### config.mk
export PLATFORM = ihp-sg13g2
export DESIGN_NAME = config_chain_loader
export DESIGN_NICKNAME = d
export VERILOG_FILES = /design/src/rtl/config_chain_loader.sv
export SDC_FILE = /design/constraint.sdc
export NUM_CORES = 1
export LEC_CHECK = 0
export BUFFER_PORTS_ARGS = -buffer_cell sg13g2_buf_2
export CORE_MARGIN = 30
export CORE_UTILIZATION = 57
export DETAILED_ROUTE_END_ITERATION = 7
export GPL_TIMING_DRIVEN = 1
export MAX_ROUTING_LAYER = Metal4
export PLACE_DENSITY = 0.89
export SYNTH_ARGS = -nofsm -noshare
export SYNTH_HDL_FRONTEND = slang
export SYNTH_SLANG_ARGS = --single-unit
### constraint.sdc
create_clock -name config_clk -period 1.6 [get_ports config_clk]
set_clock_uncertainty 0.1 [all_clocks]
set_input_delay 0.16 -clock config_clk [delete_from_list [all_inputs] [get_ports config_clk]]
set_output_delay 0.16 -clock config_clk [all_outputs]
set_load 0.005 [all_outputs]
### src/rtl/config_chain_loader.sv
// Serial configuration chain loader.
// Takes the bitstream as WORD_W-bit words on a valid/ready port and shifts it into a PE config
// chain one bit per cycle, bit 0 first. An optional second pass re-shifts the captured stream
// and compares the bits that come back out of the end of the chain.
module config_chain_loader #(
  parameter int unsigned CHAIN_LEN = 12,
  parameter int unsigned WORD_W    = 32
) (
  input  logic              config_clk,
  input  logic              config_reset,
  input  logic              start,
  input  logic              verify_en,
  input  logic [WORD_W-1:0] word_data,
  input  logic              word_valid,
  output logic              word_ready,
  output logic              cfg_bit,
  output logic              cfg_shift,
  input  logic              cfg_ret,
  output logic              busy,
  output logic              done,
  output logic              err
);

  localparam int unsigned CntW  = $clog2(CHAIN_LEN + 1);
  localparam int unsigned HoldW = $clog2(WORD_W + 1);

  typedef enum logic [1:0] {StIdle, StLoad, StVerify, StDone} state_e;

  state_e               state_q, state_d;
  logic [WORD_W-1:0]    hold_q, hold_d;
  logic [HoldW-1:0]     hold_cnt_q, hold_cnt_d;
  logic [CntW-1:0]      bits_sent_q, bits_sent_d;
  logic [CntW-1:0]      vidx_q, vidx_d;
  logic [CHAIN_LEN-1:0] cap_q, cap_d;
  logic                 verify_q, verify_d;
  logic                 err_q, err_d;
  logic                 last_bit_q, last_bit_d;
  logic [31:0]          remain;
  logic [31:0]          take;

  // Bits the next accepted word contributes: a full word, or only what is left of the chain.
  always_comb begin
    remain = CHAIN_LEN - 32'(bits_sent_q);
    take   = (remain < WORD_W) ? remain : WORD_W;
  end

  // Next-state and output decode.
  always_comb begin
    state_d     = state_q;
    hold_d      = hold_q;
    hold_cnt_d  = hold_cnt_q;
    bits_sent_d = bits_sent_q;
    vidx_d      = vidx_q;
    cap_d       = cap_q;
    verify_d    = verify_q;
    err_d       = err_q;
    last_bit_d  = last_bit_q;
    word_ready  = 1'b0;
    cfg_shift   = 1'b0;
    cfg_bit     = last_bit_q;
    busy        = 1'b0;
    done        = 1'b0;

    unique case (state_q)
      StIdle: begin
        if (start) begin
          state_d     = StLoad;
          verify_d    = verify_en;
          err_d       = 1'b0;
          bits_sent_d = '0;
          vidx_d      = '0;
          hold_cnt_d  = '0;
          cap_d       = '0;
        end
      end

      StLoad: begin
        busy = 1'b1;
        if (hold_cnt_q != '0) begin
          // Emit the next bit of the held word and record it for readback.
          cfg_shift              = 1'b1;
          cfg_bit                = hold_q[0];
          last_bit_d             = hold_q[0];
          cap_d[bits_sent_q]     = hold_q[0];
          hold_d                 = hold_q >> 1;
          hold_cnt_d             = hold_cnt_q - HoldW'(1);
          bits_sent_d            = bits_sent_q + CntW'(1);
          if (bits_sent_q == CntW'(CHAIN_LEN - 1)) begin
            state_d = verify_q ? StVerify : StDone;
          end
        end else begin
          // Empty holding register: this is the bubble cycle between words.
          word_ready = (32'(bits_sent_q) < CHAIN_LEN);
          if (word_valid && word_ready) begin
            hold_d     = word_data;
            hold_cnt_d = HoldW'(take);
          end
        end
      end

      StVerify: begin
        busy       = 1'b1;
        cfg_shift  = 1'b1;
        cfg_bit    = cap_q[vidx_q];
        last_bit_d = cap_q[vidx_q];
        // The bit leaving the chain now is the one that entered CHAIN_LEN shifts ago.
        if (cfg_ret != cap_q[vidx_q]) begin
          err_d = 1'b1;
        end
        vidx_d = vidx_q + CntW'(1);
        if (vidx_q == CntW'(CHAIN_LEN - 1)) begin
          state_d = StDone;
        end
      end

      StDone: begin
        done    = 1'b1;
        state_d = StIdle;
      end

      default: state_d = StIdle;
    endcase

    err = err_q;
  end

  // State registers with synchronous active-low reset.
  always_ff @(posedge config_clk) begin
    if (!config_reset) begin
      state_q     <= StIdle;
      hold_q      <= '0;
      hold_cnt_q  <= '0;
      bits_sent_q <= '0;
      vidx_q      <= '0;
      cap_q       <= '0;
      verify_q    <= 1'b0;
      err_q       <= 1'b0;
      last_bit_q  <= 1'b0;
    end else begin
      state_q     <= state_d;
      hold_q      <= hold_d;
      hold_cnt_q  <= hold_cnt_d;
      bits_sent_q <= bits_sent_d;
      vidx_q      <= vidx_d;
      cap_q       <= cap_d;
      verify_q    <= verify_d;
      err_q       <= err_d;
      last_bit_q  <= last_bit_d;
    end
  end

endmodule

==> results of run 1 <==
Yosys cell counts (all sizes together):
| cell type | n |
|---|---|
| a21o | 1 |
| a21oi | 44 |
| a221oi | 2 |
| a22oi | 10 |
| and2 | 4 |
| and3 | 2 |
| and4 | 1 |
| buf | 26 |
| dfrbpq | 63 |
| inv | 8 |
| mux2 | 41 |
| mux4 | 1 |
| nand2 | 50 |
| nand2b | 44 |
| nand3 | 22 |
| nand3b | 1 |
| nand4 | 8 |
| nor2 | 30 |
| nor2b | 9 |
| nor3 | 8 |
| nor4 | 1 |
| o21ai | 22 |
| or2 | 3 |
| or3 | 2 |
| tiehi | 1 |
| xnor2 | 1 |
metrics by stage:
| stage | TNS [ns] | cell area (µm²) |
|---|---|---|
| final | 0 | 8050 |
| after global routing | -0.0880 | 8050 |
| after CTS | 0 | 7990 |
| after detailed placement | 0 | 7470 |
| after global placement | 0 | 7470 |
| after floorplan | 0 | 7230 |
power by group through the flow:
stage | logic, mW | registers (mW) | clock network (mW)
after global routing | 0.604 | 2.26 | 1.28
after floorplan | 0.517 | 2.26 | 0
after detailed placement | 0.535 | 2.28 | 0
final | 0.554 | 2.26 | 1.19
after global placement | 0.517 | 2.27 | 0
after CTS | 0.549 | 2.26 | 1.21
state kept, by name (all words and copies together) (netlist names):
register	count
hold_q	32
cap_q	12
hold_cnt_q	6
bits_sent_q	4
vidx_q	4
state_q	2
err	1
last_bit_q	1
verify_q	1
worst register-to-register path: stages, from the launching register on:
cell	delay, ns
sg13g2_dfrbpq_1	0.21
sg13g2_or3_2	0.23
sg13g2_nor2_2	0.16
sg13g2_buf_4	0.16
sg13g2_buf_1	0.18
sg13g2_mux2_2	0.22
sg13g2_nand2_1	0.04
sg13g2_a21oi_1	0.08
metal layers:
metal | routed length [µm] | share of wire | global-route usage
Metal2 | 6860 | 0.54 | 0.160
Metal4 | 691 | 0.055 | 0.00391
Metal5 | 0 | 0 | -
Metal3 | 5130 | 0.40 | 0.0919
cells by family after synthesis:
family	Yosys count	synth area share
buffers and inverters	34	0.0690
xor gates and xnor gates	1	0.00214
and+or+nand+nor	185	0.239
AOI/OAI and AO/OA	79	0.112
DFF	63	0.455
other	1	0.00107
muxes	42	0.122
final cells by class:
cell class / instances / share of cell area
Tie cell: 63 / 0.0568
Multi-Input combinational cell: 307 / 0.402
Clock inverter: 1 / 0.000677
Sequential cell: 63 / 0.384
Inverter: 8 / 0.00541
Clock buffer: 17 / 0.0487
Timing Repair Buffer: 90 / 0.102
worst max path at each step:
stage	depth (start not counted)	end	from
floorplan	7	hold_q[0]	hold_cnt_q[0]
global placement	7	hold_q[1]	hold_cnt_q[0]
detailed placement	7	hold_q[11]	hold_cnt_q[0]
CTS	6	cfg_bit	vidx_q[2]
global route	6	cfg_bit	vidx_q[2]
finish	6	cfg_bit	vidx_q[2]
what timing repair did:
item	in CTS	in global routing
hold buffers	5	0
setup buffers	1	7
endpoints found under the setup margin	1	1
pin swaps	3	3
endpoints found under the hold margin	6	0
gates resized for setup	7	1
==> insert_results.sql, run 1 <==
INSERT INTO impl_metrics (metric_group, metric, value, unit) VALUES
('outcome', 'status', 'finished with violations', ''),
('outcome', 'violations_in_the_final_reports', 'fanout limit', ''),
('synth', 'synth.avg_cell_area', '16.8', 'µm²'),
('worst_hold_path', 'worst_hold_startpoint', 'word_data[21]', ''),
('placed_design', 'numPlacedInstances', '518', ''),
('die', 'count_of_inserted_tapcells', '0', ''),
('die', 'die-height', '169', 'µm'),
('setup_path', 'worst-r2r-setup-slack', '0.10', 'ns'),
('synth', 'seq_area_frac_synth', '0.455', ''),
('setup_path', 'critical-path-top-cell-by-count', 'sg13g2_nor2_1', ''),
('power_and_ir_drop', 'p_leak', '260', 'nW'),
('synth', 'netlist_top_cells_area', 'sg13g2_dfrbpq_1 45%, sg13g2_mux2_2 7.6%, sg13g2_nand2b_1 5.8%, sg13g2_a21oi_1 5.6%, sg13g2_nand2_1 4.6%', ''),
('worst_hold_path', 'min_delay_endpoint', 'hold_q[21]', ''),
('final_layout', 'final_nets', '588', ''),
('routing', 'drt-vias-per-instance', '5.89', ''),
('power_and_ir_drop', 'post-layout-total-power', '4.00', 'mW'),
('setup_path', 'worstPathRequired', '1.34', 'ns'),
('power_and_ir_drop', 'internal_power', '3.28', 'mW'),
('routing', 'antenna_left', '0', ''),
('setup_path', 'timing.setup.critical_path_class', 'reg -> out', ''),
('setup_path', 'critical_path_arrival', '1.34', 'ns'),
('die', 'pin_count', '44', ''),
('timing', 'timing.final.crit_share', '0.998', ''),
('routing', 'drt_drc_violations_left', '0', ''),
('setup_path', 'critPathMaxStageDelay', '0.24', 'ns'),
('clocking', 'clock_sinks', '63', ''),
('setup_path', 'slowest_stage_cell_on_the_critical_path', 'sg13g2_dfrbpq_2', ''),
('die', 'die_w', '169', 'µm'),
('power_and_ir_drop', 'clkPwrFrac', '0.298', ''),
('timing', 'setup_violations', '0', ''),
('final_layout', 'final-instance-count-excl-fill', '549', ''),
('grt', 'global_route.usage.total', '0.0859', ''),
('timing', 'hold_viol_final', '0', ''),
('clocking', 'tritoncts', 'built', ''),
('final_layout', 'drive_above_1_share', '0.211', ''),
('timing', 'unrepaired_setup_endpoints_after_global_routing', 'true', ''),
('placed_design', 'place_hpwl', '9760', 'µm'),
('final_layout', 'n_antenna_cell', '0', ''),
('power_and_ir_drop', 'power_density', '497', 'nW/µm²'),
('grt', 'number_of_antenna_violations_at_the_first_check_in_global_routing', '0', ''),
('clocking', 'ctsRootBufferMaster', 'sg13g2_buf_4', ''),
('timing', 'finalHoldWorstSlack', '0.0215', 'ns'),
('synth', 'post_synth_num_cell_types', '36', ''),
('routing', 'wirelength', '12700', 'µm'),
('timing', 'fin_crit', '1.60', 'ns'),
('setup_path', 'timing.critical_path.buf_inv', '1', ''),
('grt', 'grt_first_pass_wirelength', '20500', 'µm'),
('clocking', 'clkTransAtPathRegs', '0.03', 'ns'),
('routing', 'via_count', '3234', ''),
('die', 'core.rowCount', '28', ''),
('setup_path', 'worst_path_dominant_cell_family', 'compound AO/OA/AOI/OAI gates', ''),
('timing', 'fanout_violations', '1', ''),
('synth', 'synthDominantCellAreaShare', '0.455', ''),
('worst_hold_path', 'min_path_type', 'in -> reg', ''),
('setup_path', 'timing.critical_path.to_type', 'primary output', ''),
('grt', 'first_global_vias', '3308', ''),
('final_layout', 'filler_cell_count', '540', ''),
('clocking', 'later_pin_clock_latency_in_the_skew_report', '0.33', 'ns'),
('synth', 'synthesis.instances', '405', ''),
('timing', 'maxSlewViolCount', '0', ''),
('die', 'core-area', '11500', 'µm²'),
('clocking', 'clockBufferDepth', '2', ''),
('timing', 'max_clock_freq', '627', 'MHz'),
('timing', 'timing.max_slew.rel_slack', '0.865', ''),
('setup_path', 'critical_path.cell_chain', 'mux2_1 > o21ai_1 > nor2_1 > a221oi_1 > nor2_1 > buf_2', ''),
('placed_design', 'port-buffer-count', '43', ''),
('final_layout', 'layout.core_utilization', '0.701', ''),
('power_and_ir_drop', 'pwr-share-seq', '0.564', ''),
('final_layout', 'layout_common_cells', '63 x sg13g2_tiehi, 60 x sg13g2_dfrbpq_1, 49 x sg13g2_buf_2', ''),
('power_and_ir_drop', 'power.switching_fraction', '0.182', ''),
('clocking', 'numCtsBuffers', '17', '');
Note: power is estimated with default switching activity, not from simulation.
==> run 2: changes to the inputs <==
==> constraint.sdc (replaced) <==
create_clock -name config_clk -period 1.6 [get_ports config_clk]
set_clock_uncertainty 0.1 [all_clocks]
set_input_delay 0.08 -clock config_clk [delete_from_list [all_inputs] [get_ports config_clk]]
set_output_delay 0.08 -clock config_clk [all_outputs]
set_load 0.005 [all_outputs]
==> run 2 against run 1 <==
The flow still finishes with violations (fanout limit); routed wire length rose by 21%; non-clock buffer count grew 29; sequential share of layout area shrank 2.4 points; total power increased by 2.6%; die area is the same; combinational power grew 13%; setup slack better by 0.0080 ns; register-to-register slack about the same; count of clock-buffer cells in the layout is the same; largest cell class unchanged.
==> insert_results.sql, run 2 (synthesis results as in run 1) <==
INSERT INTO impl_metrics (metric_group, metric, value, unit) VALUES
('setup_path', 'worst-r2r-setup-slack', '0.11', 'ns'),
('final_layout', 'final-instance-count-excl-fill', '578', ''),
('die', 'pin_count', '44', ''),
('setup_path', 'critical_path_arrival', '1.41', 'ns'),
('final_layout', 'final_nets', '617', ''),
('clocking', 'clock_sinks', '63', ''),
('grt', 'global_route.usage.total', '0.0984', ''),
('die', 'dieArea', '28600', 'µm²'),
('setup_path', 'timing.critical_path.fanout_max', '5', ''),
('routing', 'drt_drc_violations_left', '0', ''),
('timing', 'fanout_violations', '1', ''),
('placed_design', 'dpl-instance-area', '7490', 'µm²'),
('timing', 'totalNegativeSetupSlack', '0', 'ns'),
('placed_design', 'finalWeightedCongestion', '0.623', ''),
('clocking', 'ctsRootBufferMaster', 'sg13g2_buf_4', ''),
('clocking', 'clockBufferDepth', '2', ''),
('timing', 'setup_violations', '0', ''),
('routing', 'wirelength', '15300', 'µm'),
('placed_design', 'place_hpwl', '9660', 'µm'),
('timing', 'timing.final.crit_share', '0.993', ''),
('outcome', 'status', 'finished with violations', ''),
('die', 'core.rowCount', '28', ''),
('die', 'core-area', '11500', 'µm²'),
('final_layout', 'n_antenna_cell', '0', ''),
('setup_path', 'timing.critical_path.to_type', 'primary output', ''),
('final_layout', 'largest_register_ff_count', '32', ''),
('final_layout', 'largest_registers', 'hold_q: 32 flops, cap_q: 12 flops, hold_cnt_q: 6 flops', ''),
('final_layout', 'multi_input_area', '3240', 'µm²'),
('timing', 'maxSlewViolCount', '0', ''),
('grt', 'first_global_vias', '3443', ''),
('routing', 'drt-vias-per-instance', '6.23', ''),
('timing', 'tightestPinTransition', '0.340', 'ns'),
('timing', 'fin_crit', '1.59', 'ns'),
('worst_hold_path', 'worst_hold_startpoint', 'cap_q[0]', ''),
('setup_path', 'r2r-start', 'hold_cnt_q[1]', ''),
('final_layout', 'synthToLayoutAreaGrowth', '26.7', '%'),
('clocking', 'clock_tree.htree_level_count', '4', ''),
('placed_design', 'port-buffer-count', '43', ''),
('final_layout', 'filler_cell_count', '475', ''),
('power_and_ir_drop', 'p_leak', '247', 'nW'),
('final_layout', 'largest_register', 'hold_q', ''),
('grt', 'grt_max_degree', '17', ''),
('timing', 'hold_viol_final', '0', ''),
('routing', 'routedWlPerCell', '26.5', 'µm'),
('routing', 'dr.first_iter.drc_count', '345', ''),
('worst_hold_path', 'min_path_type', 'reg -> reg', ''),
('die', 'count_of_inserted_tapcells', '0', ''),
('placed_design', 'numPlacedInstances', '518', ''),
('die', 'die_w', '169', 'µm'),
('final_layout', 'seq_area', '3100', 'µm²'),
('routing', 'via_count', '3602', ''),
('power_and_ir_drop', 'highest_ir_drop_seen_on_vdd', '5.77', 'mV'),
('timing', 'timing.max_slew.rel_slack', '0.864', ''),
('routing', 'antenna_left', '0', ''),
('clocking', 'clkTransAtPathRegs', '0.03', 'ns'),
('setup_path', 'timing.setup.critical_path_class', 'reg -> out', ''),
('clocking', 'later_pin_clock_latency_in_the_skew_report', '0.33', 'ns'),
('job', 'timing.max_cap.violations', '0', ''),
('clocking', 'numCtsBuffers', '17', ''),
('final_layout', 'final_common_cell', 'sg13g2_tiehi', ''),
('setup_path', 'critPathLaunchType', 'register', ''),
('grt', 'number_of_antenna_violations_at_the_first_check_in_global_routing', '0', ''),
('final_layout', 'layout.core_utilization', '0.748', ''),
('timing', 'finalHoldWorstSlack', '0.191', 'ns'),
('grt', 'total_congestion_overflow', '0', ''),
('setup_path', 'launch_point_of_the_critical_path', 'vidx_q[0]', ''),
('final_layout', 'drive_above_1_share', '0.215', ''),
('setup_path', 'worstPathRequired', '1.42', 'ns'),
('clocking', 'tritoncts', 'built', ''),
('grt', 'grt_first_pass_wirelength', '23000', 'µm'),
('power_and_ir_drop', 'power_density', '478', 'nW/µm²'),
('final_layout', 'design_area', '8590', 'µm²'),
('final_layout', 'layout_common_cells', '63 x sg13g2_tiehi, 58 x sg13g2_dfrbpq_1, 50 x sg13g2_buf_2', ''),
('timing', 'max_clock_freq', '630', 'MHz'),
('die', 'die-height', '169', 'µm'),
('die', 'floorplan.initialDensity', '0.591', ''),
('routing', 'dr.pass1.iters', '4', ''),
('outcome', 'violations_in_the_final_reports', 'fanout limit', '');
run 2: final cells by class:
cell class	instances	area share
Timing Repair Buffer	119	0.158
Inverter	8	0.00507
Clock inverter	1	0.000633
Clock buffer	17	0.0456
Tie cell	63	0.0532
Sequential cell	63	0.360
Multi-Input combinational cell	307	0.377
run 2: worst max-delay path, stage by stage (launching register included):
cell and delay, ns:
sg13g2_dfrbpq_2 0.23, sg13g2_mux4_1 0.26, sg13g2_nand2_2 0.06, sg13g2_nand2_1 0.08, sg13g2_a221oi_1 0.26, sg13g2_nor2_2 0.09
sg13g2_buf_2 0.09
run 2: where the power goes:
part | internal [mW] | switching (mW)
Combinational | 0.342 | 0.282
Clock | 0.754 | 0.467
Sequential | 2.23 | 0.0349
Total | 3.32 | 0.783
run 2: per-layer routing:
layer / wire [µm] / global-route usage / vias to the layer above / part of all wire
Metal3: 5570 / 0.0935 / 258 / 0.36
Metal5: 0 / - / - / 0
Metal4: 1320 / 0.00313 / 0 / 0.086
Metal1: - / - / 1732 / -
Metal2: 8400 / 0.200 / 1612 / 0.55
run 2: worst paths after layout:
kind,to,depth (start not counted)
worst max-delay path,cfg_bit,6
worst min-delay path,cap_q[0],2
worst max register to register,hold_q[10],7
worst min register to register,cap_q[0],2
run 2: what timing repair did:
item / 4_1_cts / 5_1_grt
hold endpoints to repair: 42 / 0
setup buffers: 1 / 4
gates resized for setup: 3 / 12
hold buffers: 37 / 0
endpoints found under the setup margin: 1 / 1
pin swaps: 1 / 4
run 2: metrics by stage:
stage               setup slack, ns  power, mW
floorplan                     0.416       2.78
global placement              0.222       2.79
detailed placement            0.168       2.81
CTS                         0.00632       4.06
global route                -0.0696       4.22
finish                       0.0119       4.11
==> run 3: changes to the inputs <==
--- a/config.mk
+++ b/config.mk
@@ -12,6 +12,7 @@
 export GPL_TIMING_DRIVEN = 1
 export MAX_ROUTING_LAYER = Metal4
 export PLACE_DENSITY = 0.89
+export RECOVER_POWER = 100
 export SYNTH_ARGS = -nofsm -noshare
 export SYNTH_HDL_FRONTEND = slang
 export SYNTH_SLANG_ARGS = --single-unit
==> constraint.sdc (replaced) <==
create_clock -name config_clk -period 1.6 [get_ports config_clk]
set_clock_uncertainty 0.1 [all_clocks]
set_input_delay 0.24 -clock config_clk [delete_from_list [all_inputs] [get_ports config_clk]]
set_output_delay 0.24 -clock config_clk [all_outputs]
set_load 0.005 [all_outputs]
==> run 3 against run 2 <==
The flow finishes with violations (fanout limit, setup timing); combinational power is 6.7% lower; critical endpoint unchanged; total power is 1.7% lower; sequential power hardly changed; critical path type unchanged; highest routed layer unchanged; largest cell class unchanged.
==> insert_results.sql, run 3 (synthesis results as in run 1) <==
INSERT INTO impl_metrics (metric_group, metric, value, unit) VALUES
('outcome', 'status', 'finished with violations', ''),
('outcome', 'violations_in_the_final_reports', 'fanout limit, setup timing', ''),
('setup_path', 'critical_path.cell_chain', 'or3_2 > o21ai_1 > mux2_1 > nor2_2 > nor2_2 > buf_2', ''),
('timing', 'fanout_violations', '1', ''),
('final_layout', 'filler_cell_count', '515', ''),
('clocking', 'clock_sinks', '63', ''),
('clocking', 'clockBufferDepth', '2', ''),
('final_layout', 'final_common_cell', 'sg13g2_tiehi', ''),
('grt', 'number_of_antenna_violations_at_the_first_check_in_global_routing', '0', ''),
('clocking', 'clock_tree.htree_level_count', '4', ''),
('final_layout', 'final_nets', '601', ''),
('routing', 'drt_drc_violations_left', '0', ''),
('timing', 'unrepaired_setup_endpoints_after_global_routing', 'true', ''),
('final_layout', 'drive_above_1_share', '0.203', ''),
('final_layout', 'largest_registers', 'hold_q: 32 flops, cap_q: 12 flops, hold_cnt_q: 6 flops', ''),
('grt', 'grt_max_degree', '17', ''),
('routing', 'wirelength', '13800', 'µm'),
('clocking', 'numCtsBuffers', '17', ''),
('routing', 'metal4WireLength', '853', 'µm'),
('die', 'dieArea', '28600', 'µm²'),
('final_layout', 'synthToLayoutAreaGrowth', '19.3', '%'),
('final_layout', 'final-instance-count-excl-fill', '562', ''),
('die', 'count_of_inserted_tapcells', '0', ''),
('power_and_ir_drop', 'p_leak', '262', 'nW'),
('setup_path', 'timing.critical_path.fanout_max', '4', ''),
('clocking', 'clkTransAtPathRegs', '0.03', 'ns'),
('job', 'timing.max_cap.violations', '0', ''),
('timing', 'maxSlewViolCount', '0', ''),
('timing', 'max_clock_freq', '607', 'MHz'),
('timing', 'totalNegativeSetupSlack', '-0.0717', 'ns'),
('routing', 'drt-metal2-wl', '7610', 'µm'),
('die', 'core-area', '11500', 'µm²'),
('placed_design', 'finalWeightedCongestion', '0.619', ''),
('final_layout', 'design_area', '8090', 'µm²'),
('timing', 'final.setup.worst_slack', '-0.0482', 'ns'),
('setup_path', 'timing.critical_path.to_type', 'primary output', ''),
('placed_design', 'numPlacedInstances', '522', ''),
('die', 'floorplan.initialDensity', '0.591', ''),
('setup_path', 'critical_path_arrival', '1.31', 'ns'),
('grt', 'global_route.usage.total', '0.0927', ''),
('setup_path', 'critical-path-top-cell-by-count', 'sg13g2_nor2_2', ''),
('final_layout', 'multi_input_area', '3230', 'µm²'),
('placed_design', 'port-buffer-count', '43', ''),
('final_layout', 'seq_area', '3100', 'µm²'),
('worst_hold_path', 'min_path_type', 'in -> reg', ''),
('routing', 'routedWlPerCell', '24.5', 'µm'),
('timing', 'tightestPinTransition', '0.331', 'ns'),
('grt', 'first_global_vias', '3337', ''),
('power_and_ir_drop', 'power_density', '499', 'nW/µm²'),
('timing', 'fin_crit', '1.65', 'ns'),
('power_and_ir_drop', 'highest_ir_drop_seen_on_vdd', '6.20', 'mV'),
('setup_path', 'timing.setup.critical_path_class', 'reg -> out', ''),
('clocking', 'ctsRootBufferMaster', 'sg13g2_buf_4', ''),
('setup_path', 'critPathMaxStageDelay', '0.21', 'ns'),
('die', 'pin_count', '44', ''),
('timing', 'hold_viol_final', '0', ''),
('setup_path', 'timing.critical_path.buf_inv', '1', ''),
('die', 'core.rowCount', '28', ''),
('routing', 'dr.first_iter.drc_count', '221', ''),
('routing', 'drt-vias-per-instance', '5.97', ''),
('routing', 'via_count', '3356', ''),
('routing', 'routed-wl-metal3', '5330', 'µm'),
('setup_path', 'critPathLaunchType', 'register', ''),
('clocking', 'tritoncts', 'built', ''),
('placed_design', 'post-place-ws', '0.128', 'ns'),
('routing', 'dr.pass1.iters', '4', ''),
('final_layout', 'layout.core_utilization', '0.705', ''),
('routing', 'antenna_left', '0', ''),
('timing', 'timing.final.crit_share', '1.03', ''),
('final_layout', 'largest_register', 'hold_q', ''),
('grt', 'grt_first_pass_wirelength', '21700', 'µm'),
('final_layout', 'n_antenna_cell', '0', ''),
('placed_design', 'dpl-instance-area', '7490', 'µm²'),
('setup_path', 'worst_path_dominant_cell_family', 'simple AND/OR/NAND/NOR gates', ''),
('timing', 'finalHoldWorstSlack', '0.0279', 'ns'),
('timing', 'timing.max_slew.rel_slack', '0.868', ''),
('die', 'die_w', '169', 'µm'),
('setup_path', 'slowest_stage_cell_on_the_critical_path', 'sg13g2_mux2_1', ''),
('final_layout', 'largest_register_ff_count', '32', ''),
('placed_design', 'place_hpwl', '10400', 'µm'),
('clocking', 'later_pin_clock_latency_in_the_skew_report', '0.33', 'ns'),
('setup_path', 'worstPathRequired', '1.26', 'ns'),
('die', 'die-height', '169', 'µm'),
('timing', 'setup_violations', '3', ''),
('grt', 'total_congestion_overflow', '0', ''),
('power_and_ir_drop', 'post-layout-total-power', '4.04', 'mW'),
('final_layout', 'layout_common_cells', '63 x sg13g2_tiehi, 55 x sg13g2_dfrbpq_1, 53 x sg13g2_buf_1', '');
[run 3: layer usage]
metal | vias up | part of all wire | global-route usage
Metal2 | 1486 | 0.55 | 0.180
Metal5 | - | 0 | -
Metal3 | 170 | 0.39 | 0.0946
Metal4 | 0 | 0.062 | 0.00344
Metal1 | 1700 | - | -
[run 3: worst paths after layout]
| path | start | to | slack, ns | depth (start not counted) |
|---|---|---|---|---|
| setup reg to reg | hold_cnt_q[2] | last_bit_q | -0.02 | 13 |
| setup / recovery | hold_cnt_q[2] | cfg_bit | -0.05 | 6 |
| hold reg to reg | hold_q[8] | hold_q[8] | 0.20 | 2 |
| hold / removal | config_reset | hold_cnt_q[0] | 0.03 | 3 |
[run 3: what timing repair did]
action / CTS / global route
resized for setup: 15 / 7
endpoints found under the hold margin: 1 / 1
endpoints found under the setup margin: 2 / 4
setup buffers: 19 / 2
pin swaps: 6 / 5
hold buffers: 1 / 1
cloned: 0 / 0
[run 3: worst reg2reg max path, stage by stage, from the launching register on]
cell,delay [ns]
sg13g2_dfrbpq_2,0.19
sg13g2_or3_2,0.20
sg13g2_o21ai_1,0.17
sg13g2_mux2_1,0.21
sg13g2_nor2_2,0.08
sg13g2_buf_1,0.08
sg13g2_buf_1,0.06
sg13g2_buf_1,0.07
sg13g2_buf_1,0.06
sg13g2_buf_2,0.07
sg13g2_buf_2,0.06
sg13g2_buf_2,0.06
sg13g2_buf_2,0.07
sg13g2_nor3_1,0.03
[run 3: final cells by class]
| cell class | instances | share of cell area |
|---|---|---|
| Multi-Input combinational cell | 307 | 0.399 |
| Sequential cell | 63 | 0.383 |
| Timing Repair Buffer | 103 | 0.107 |
| Tie cell | 63 | 0.0565 |
| Clock buffer | 17 | 0.0484 |
| Inverter | 8 | 0.00538 |
| Clock inverter | 1 | 0.000673 |
[run 3: where the power goes]
part	switching, mW	internal [mW]
combinational	0.275	0.307
clock	0.443	0.754
sequential	0.0297	2.23
